## config.mk

```make
export PLATFORM = asap7
export DESIGN_NAME = ap_hs_rr_arbiter_flat
export DESIGN_NICKNAME = d
export VERILOG_FILES = /design/src/rtl/ap_hs_rr_arbiter_if.sv /design/src/rtl/ap_hs_rr_arbiter.sv /design/src/flat_wrapper.sv
export SDC_FILE = /design/constraint.sdc
export NUM_CORES = 1
export LEC_CHECK = 0
export BUFFER_PORTS_ARGS = -buffer_cell BUFx2_ASAP7_75t_R
export CORE_ASPECT_RATIO = 1.5
export CORE_MARGIN = 2
export CORE_UTILIZATION = 40
export CORNER = WC
export DETAILED_ROUTE_END_ITERATION = 10
export PLACE_DENSITY = 0.69
export SYNTH_ARGS = -nofsm -noshare
export SYNTH_HDL_FRONTEND = slang
export SYNTH_SLANG_ARGS = --single-unit
```

## constraint.sdc

```tcl
# times in ps, capacitances in fF
create_clock -name clk_user -period 814 [get_ports clk_user]
set_input_delay 162.8 -clock clk_user [delete_from_list [all_inputs] [get_ports clk_user]]
set_output_delay 162.8 -clock clk_user [all_outputs]
set_load 2 [all_outputs]
```

## src/rtl/ap_hs_rr_arbiter_if.sv

```systemverilog
// ap_hs_rr_arbiter_if: groups the two ap_vld/ap_ack source streams, the merged
// output stream and the optional statistics counters of ap_hs_rr_arbiter.
// Optional feature macro: ARB_STATS_EN (adds cnt0/cnt1).
// slave  : arbiter side (accepts sources, drives merged output)
// master : environment side (drives sources, consumes merged output)
interface ap_hs_rr_arbiter_if #(
    parameter int unsigned DATA_BITS = 32,
    parameter int unsigned CNT_BITS  = 16
);
    logic [DATA_BITS-1:0] in0_data;
    logic                 in0_vld;
    logic                 in0_ack;
    logic [DATA_BITS-1:0] in1_data;
    logic                 in1_vld;
    logic                 in1_ack;
    logic [DATA_BITS-1:0] out_data;
    logic                 out_src;
    logic                 out_vld;
    logic                 out_ack;
`ifdef ARB_STATS_EN
    logic [CNT_BITS-1:0]  cnt0;
    logic [CNT_BITS-1:0]  cnt1;
`endif

    modport slave (
        input  in0_data, in0_vld, in1_data, in1_vld, out_ack,
        output in0_ack, in1_ack, out_data, out_src, out_vld
`ifdef ARB_STATS_EN
        , output cnt0, cnt1
`endif
    );

    modport master (
        output in0_data, in0_vld, in1_data, in1_vld, out_ack,
        input  in0_ack, in1_ack, out_data, out_src, out_vld
`ifdef ARB_STATS_EN
        , input cnt0, cnt1
`endif
    );
endinterface

```

## src/rtl/ap_hs_rr_arbiter.sv

```systemverilog
// ap_hs_rr_arbiter: two-into-one round-robin arbiter for ap_vld/ap_ack streams
// with a bounded burst length. The merged word is registered once and tagged
// with its source index. All logic on the rising edge of clk_user, synchronous
// active-high reset.
// Optional feature macro: ARB_STATS_EN adds per-source transfer counters
// cnt0/cnt1 (CNT_BITS wide, wrapping). Without it no counter logic exists.
module ap_hs_rr_arbiter #(
    parameter int unsigned DATA_BITS = 32,
    parameter int unsigned BURST_LEN = 4,
    parameter int unsigned CNT_BITS  = 16
) (
    input logic              clk_user,
    input logic              reset,
    ap_hs_rr_arbiter_if.slave bus
);

    // Reject illegal configurations at elaboration time.
    if (BURST_LEN < 1 || BURST_LEN > 15 || CNT_BITS < 1 || DATA_BITS < 1) begin : g_bad_param
        $error("ap_hs_rr_arbiter: illegal parameter set");
    end

    typedef enum logic {
        S_EMPTY = 1'b0,
        S_FULL  = 1'b1
    } state_t;

    localparam logic [3:0] BURST_LIM = 4'(BURST_LEN);

    state_t               r_state;
    state_t               w_state_nxt;
    logic                 r_owner;
    logic [3:0]           r_burst_cnt;
    logic [DATA_BITS-1:0] r_data;
    logic                 r_src;

    logic                 w_owner_nxt;
    logic [3:0]           w_burst_nxt;
    logic                 w_can_load;
    logic                 w_gnt;
    logic                 w_ack0;
    logic                 w_ack1;
    logic                 w_in_xfer;
    logic                 w_out_xfer;

    // Grant selection: single requester wins; on contention the owner keeps
    // the grant until it has used up its burst allowance.
    always_comb begin
        w_gnt = bus.in1_vld;
        if (bus.in0_vld && bus.in1_vld) begin
            w_gnt = (r_burst_cnt < BURST_LIM) ? r_owner : ~r_owner;
        end
    end

    // A source may transfer only when the output register can take a word;
    // acks are held low while reset is asserted.
    always_comb begin
        w_can_load = (r_state == S_EMPTY) || bus.out_ack;
        w_ack0     = ~reset && w_can_load && bus.in0_vld && ~w_gnt;
        w_ack1     = ~reset && w_can_load && bus.in1_vld &&  w_gnt;
        w_in_xfer  = w_ack0 || w_ack1;
        w_out_xfer = (r_state == S_FULL) && bus.out_ack;
    end

    // Occupancy next state: a load fills (or refills) the register, an
    // unloaded drain empties it.
    always_comb begin
        w_state_nxt = r_state;
        case (r_state)
            S_EMPTY: if (w_in_xfer) w_state_nxt = S_FULL;
            S_FULL:  if (!w_in_xfer && w_out_xfer) w_state_nxt = S_EMPTY;
            default: w_state_nxt = S_EMPTY;
        endcase
    end

    // Burst bookkeeping: the winner here is w_ack1 (source index). Idle
    // cycles leave owner and count untouched so a burst resumes after a gap.
    always_comb begin
        w_owner_nxt = r_owner;
        w_burst_nxt = r_burst_cnt;
        if (w_in_xfer) begin
            if (w_ack1 == r_owner) begin
                w_burst_nxt = (r_burst_cnt < BURST_LIM) ? r_burst_cnt + 4'd1 : BURST_LIM;
            end else begin
                w_owner_nxt = w_ack1;
                w_burst_nxt = 4'd1;
            end
        end
    end

    // State, arbitration history and output register.
    always_ff @(posedge clk_user) begin
        if (reset) begin
            r_state     <= S_EMPTY;
            r_owner     <= 1'b0;
            r_burst_cnt <= '0;
            r_data      <= '0;
            r_src       <= 1'b0;
        end else begin
            r_state     <= w_state_nxt;
            r_owner     <= w_owner_nxt;
            r_burst_cnt <= w_burst_nxt;
            if (w_in_xfer) begin
                r_data <= w_ack1 ? bus.in1_data : bus.in0_data;
                r_src  <= w_ack1;
            end
        end
    end

    assign bus.in0_ack  = w_ack0;
    assign bus.in1_ack  = w_ack1;
    assign bus.out_data = r_data;
    assign bus.out_src  = r_src;
    assign bus.out_vld  = (r_state == S_FULL);

`ifdef ARB_STATS_EN
    logic [CNT_BITS-1:0] r_cnt0;
    logic [CNT_BITS-1:0] r_cnt1;

    // Per-source accepted-transfer counters, wrapping naturally.
    always_ff @(posedge clk_user) begin
        if (reset) begin
            r_cnt0 <= '0;
            r_cnt1 <= '0;
        end else begin
            if (w_ack0) r_cnt0 <= r_cnt0 + 1'b1;
            if (w_ack1) r_cnt1 <= r_cnt1 + 1'b1;
        end
    end

    assign bus.cnt0 = r_cnt0;
    assign bus.cnt1 = r_cnt1;
`endif

endmodule
```

## src/flat_wrapper.sv

```systemverilog
// flat-port wrapper written by rule: the top's interface ports become plain ports
module ap_hs_rr_arbiter_flat 
#(
    parameter int unsigned DATA_BITS = 32,
    parameter int unsigned BURST_LEN = 4,
    parameter int unsigned CNT_BITS  = 16
)
  (clk_user, reset, bus_in0_data, bus_in0_vld, bus_in1_data, bus_in1_vld, bus_out_ack, bus_in0_ack, bus_in1_ack, bus_out_data, bus_out_src, bus_out_vld);
  ap_hs_rr_arbiter_if #(.DATA_BITS(DATA_BITS), .CNT_BITS(CNT_BITS)) bus_i ();
  input logic clk_user;
  input logic reset;
  input wire logic [$bits(bus_i.in0_data)-1:0] bus_in0_data;
  input wire logic [$bits(bus_i.in0_vld)-1:0] bus_in0_vld;
  input wire logic [$bits(bus_i.in1_data)-1:0] bus_in1_data;
  input wire logic [$bits(bus_i.in1_vld)-1:0] bus_in1_vld;
  input wire logic [$bits(bus_i.out_ack)-1:0] bus_out_ack;
  output wire logic [$bits(bus_i.in0_ack)-1:0] bus_in0_ack;
  output wire logic [$bits(bus_i.in1_ack)-1:0] bus_in1_ack;
  output wire logic [$bits(bus_i.out_data)-1:0] bus_out_data;
  output wire logic [$bits(bus_i.out_src)-1:0] bus_out_src;
  output wire logic [$bits(bus_i.out_vld)-1:0] bus_out_vld;
  assign bus_i.in0_data = bus_in0_data;
  assign bus_i.in0_vld = bus_in0_vld;
  assign bus_i.in1_data = bus_in1_data;
  assign bus_i.in1_vld = bus_in1_vld;
  assign bus_i.out_ack = bus_out_ack;
  assign bus_in0_ack = bus_i.in0_ack;
  assign bus_in1_ack = bus_i.in1_ack;
  assign bus_out_data = bus_i.out_data;
  assign bus_out_src = bus_i.out_src;
  assign bus_out_vld = bus_i.out_vld;
  ap_hs_rr_arbiter #(.DATA_BITS(DATA_BITS), .BURST_LEN(BURST_LEN), .CNT_BITS(CNT_BITS)) u_core (.clk_user(clk_user), .reset(reset), .bus(bus_i));
endmodule
```

# After elaboration in Yosys (flattened, before gate mapping)
# Cells that the tools add are included.
[word_totals]
ff_bits = 39
wordCells = 33
inputBits = 69
out_inout_bits = 36
[classes]
n_bitwise = 5
n_eq_ne = 1
n_lt_le_gt_ge = 1
muxes = 8
add_sub_neg = 1
n_reduce_logical = 12
[op_table]
columns = ["op", "count"]
rows = [
  ["$mux W32", 1],
  ["$logic_and A1 B1 Y1", 8],
  ["$mux W4", 2],
  ["$not A1 Y1", 5],
  ["$add A4 B1 Y4 const B", 1],
  ["$lt A4 B3 Y1 const B", 1],
  ["$mux W1", 4],
  ["$logic_or A1 B1 Y1", 2],
  ["$pmux W1 S2", 1],
  ["$reduce_and A2 Y1", 1],
  ["$eq A1 B1 Y1", 1],
  ["$logic_not A1 Y1", 1],
]

# Logic depth before layout (Yosys ltp)
[logic_depth]
word_depth = 10
ltp_mapped = 8
ltp_nobuf = 6

# Worst setup path before layout
# No wires, ideal clock.
[synth_path]
path_type = "input to output"
from = "input port bus_out_ack"
to = "output port bus_in1_ack"
path_stages = 5
setup_slack_ps = 312.6
n_path_buf = 1
t_required_ps = 651.2
arrival_time_ps = 338.6
path_cell_list = "NOR2x1 > NOR2x1 > NAND3x2 > INVx5 > BUFx2"
[synth_between]
elab_chain_cells = 4
[synth_lines]
columns = ["element", "line", "source"]
rows = [
  ["start, declared", "flat_wrapper.sv:16", "input wire logic [$bits(bus_i.out_ack)-1:0] bus_out_ack;"],
  ["$logic_or A1 B1 Y1", "ap_hs_rr_arbiter.sv:57", "w_can_load = (r_state == S_EMPTY) || bus.out_ack;"],
  ["$logic_and A1 B1 Y1 (3 in series)", "ap_hs_rr_arbiter.sv:59", "w_ack1 = ~reset && w_can_load && bus.in1_vld && w_gnt;"],
  ["end, declared", "flat_wrapper.sv:18", "output wire logic [$bits(bus_i.in1_ack)-1:0] bus_in1_ack;"],
]
# Every way passes these cells.

# Final worst setup path
[layout_path]
from = "input port reset"
to = "output port bus_in0_ack"
[layout_between]
elab_chain_cells = 4
[layout_lines]
columns = ["element", "line", "source"]
rows = [
  ["start, declared", "flat_wrapper.sv:11", "input logic reset;"],
  ["$not A1 Y1", "ap_hs_rr_arbiter.sv:58", "w_ack0 = ~reset && w_can_load && bus.in0_vld && ~w_gnt;"],
  ["$logic_and A1 B1 Y1 (3 in series)", "ap_hs_rr_arbiter.sv:58", ""],
  ["end, declared", "flat_wrapper.sv:17", "output wire logic [$bits(bus_i.in0_ack)-1:0] bus_in0_ack;"],
]
# Every way passes these cells.

==> out/results.md <==
- finished clean — outcome
- BUFx2_ASAP7_75t_R (110), OA21x2_ASAP7_75t_R (65), INVx1_ASAP7_75t_R (39) — leading cell types in the layout, fill and taps excluded
- 25 — distinct cell type count of the synthesized netlist
- 0.121 um2 — mean instance size in the synthesized netlist
- 14.7 um — height of the die
- 2290 — number of global-route vias before repair
- BUFx2_ASAP7_75t_R — leading cell type in the layout, fill and taps excluded
- 0 — setup violation total in the final timing report
- no — setup repair after global routing missed its margin
- 52 ps — clock transition time at the flip-flop clock pins of the worst setup and hold paths
- BUFx2_ASAP7_75t_R — cell chosen for the clock root
- 5 — cts bufs inserted
- 589 ps — final worst path period need
- 2570 nW/um2 — Power Density
- 484 nW — leakage power summed over all cells
- 0 — Max Cap Violations
- 426 ps — arrival time at the worst endpoint
- 53.6% — share of layout cells above drive strength 1
- 72.4% — period utilisation layout
- 20.2% — Clk pwr share
- 32.7% — Slew Limit Headroom
- 0 — post-route antenna net violation count
- 0 — cells resized by post-CTS repair
- 2.72% — M4 capacity usage during global routing
- 99.6 uW — Power Total
- 445 — number of filler cells placed in the layout
- 6 — number of cells traversed by the worst register-to-register path
- 0.524 — Placer Congestion
- 28.3 uW — switching pwr
- 0 — final-report max-slew violation count
- 26.4% — Layout area overhead
- 225 ps — final worst setup slack
- 5.49 — Avg Vias per Cell
- 4 — DRT Pass-1 Iters
- 1700 MHz — Max Fclk
- 9.72% — global-route track usage on M3
- 0.000651 V — largest voltage drop on the vdd net
- 0 — total congestion overflow after global routing
- 341 ps — register-to-register path setup slack
- 7.72 ps — worst setup skew after layout
- 322 — net count of the mapped netlist
- 164 um2 — Total Die Area
- 79 ps — clock insertion delay at the later pin of the skew report
- 11.2 um — overall die width
- 2 — Max H-tree Level
- 39 — number of placement rows
- 54 — DR iter-0 viols
- 29.2% — share of power burned in combinational logic
- 28.4% — switching share of power
- 50.7% — fraction of power consumed by sequential logic
- 1130 um — wire length of the first global-routing pass
- 104 — number of buffer cells added on primary ports
- 9.32% — M2 GRT Util
- 0 — setup fix buffers added after clock tree synthesis
- 2 — hold path cells
- 74.5 um2 — Placeable Area
- 215 ps — slew at the pin with the worst max-slew slack
- 222 ps — worst slack at placement
- 0 ps — setup total negative slack
- 41.2% — starting density of the core
- 741 um — final routed wirelength across all metal layers
- 1.75 um — per-cell routed wire length
- 0 — post-route DRC violation count
- 0 — number of diodes
- input port — kind of start point of the critical path
- M3 — peak-usage layer in the global routing report
- 253 — cells after synthesis
- in2out — type of the worst setup path
- output port — element type at the critical path end
- 2322 — detailed-route via count
- 70.8 uW — cell internal power dissipation
- 30.7 um2 — Mapped Area
- 38 — flip-flop and latch count after synthesis
- 651 ps — data required time at the worst endpoint
- 35 — critical-path maximum fanout
- reg2reg — class of the tightest hold or removal check
- 0 — quantity of hold-fixing buffers added after cts
- 5.47% — total routing usage reported by global routing
- 0 — number of hold violations in the final report
- 1 — yosys warns
- 2 — maximum buffer depth of the clock tree
- 65 — maximum number of pins on one net before global-route repair
- 36.1% — proportion of synthesized chip area in sequential cells
- 578 um — detailed placer's ending HPWL
- 38 — Num Clock Sinks
- 105 — top-level I/O count
- built — TritonCTS clock tree
- 415 — NumNets Final
## final cells by class
| cell class | instances | area (um2) | share of cell area [%] |
|---|---|---|---|
| Timing Repair Buffer | 106 | 7.77 | 20.0 |
| Inverter | 41 | 1.88 | 4.84 |
| Clock buffer | 6 | 0.481 | 1.24 |
| Multi-Input combinational cell | 154 | 15.3 | 39.5 |
| Sequential cell | 38 | 11.1 | 28.5 |
| Tap cell | 78 | 2.27 | 5.86 |
## synth_stat cells (all sizes together)
cell type  count  area, um2
NAND3          1      0.292
OR3            2      0.175
OA211          2      0.233
AND2           1     0.0875
OA31           1      0.219
OA21          65       6.63
OR5            1      0.117
DFFHQN        38       11.1
INV           41       1.88
BUF           20       2.42
XNOR2          3      0.525
NAND2          2      0.233
AO21          33       2.89
AOI21          2      0.233
AO32           1      0.117
AOI211         1      0.175
NOR2          36       3.15
AND3           3      0.262
## power by group through the flow
stage | clock network [mW] | logic (mW) | registers (mW)
3_3_place_gp | 0 | 0.0292 | 0.0523
4_1_cts | 0.0207 | 0.0294 | 0.0505
5_1_grt | 0.0222 | 0.0307 | 0.0508
3_5_place_dp | 0 | 0.0294 | 0.0523
6_report | 0.0201 | 0.0290 | 0.0505
2_1_floorplan | 0 | 0.0218 | 0.0521
## per-layer routing
metal	wire length, um	share of wire [%]
M2	245	33
M3	300	40
M4	73	9.9
M5	121	16
M6	0	0
M7	0	0
## final timing paths
check | start | endpoint
max | reset | bus_in0_ack
min | u_core.bus.out_src | u_core.bus.out_src
max reg2reg | u_core.r_owner | u_core.bus.out_data[3]
min reg2reg | u_core.bus.out_src | u_core.bus.out_src
## metrics by stage
step	instance area, um2	utilization, %	hold WS, ps	std cells
final	38.8	52.1	97.1	423
after global routing	38.8	52.1	102	423
after CTS	38.8	52.1	95.3	423
after detailed placement	38.3	51.5	93.4	417
after global placement	38.3	51.5	96.9	417
after floorplan	30.7	-	88.8	253
## logic make-up after synthesis
kind of cell           Yosys count  synth area share [%]
flip-flops                      38                  36.1
AND/OR/NAND/NOR                 46                  14.0
AO/OA/AOI/OAI                  105                  34.2
XOR/XNOR                         3                  1.71
buffers and inverters           61                  14.0
## sequential cells by signal (all words and copies together) (netlist names)
| signal | cells |
|---|---|
| u_core.bus.out_data | 32 |
| u_core.r_burst_cnt | 3 |
| u_core.bus.out_src | 1 |
| u_core.bus.out_vld | 1 |
| u_core.r_owner | 1 |
## worst max-delay path, stage by stage
cell	delay, ps
BUFx2_ASAP7_75t_R	44
INVx3_ASAP7_75t_R	63
OA211x2_ASAP7_75t_R	83
OA21x2_ASAP7_75t_R	34
BUFx2_ASAP7_75t_R	37
No activity file was read; power rests on OpenSTA's default activity.
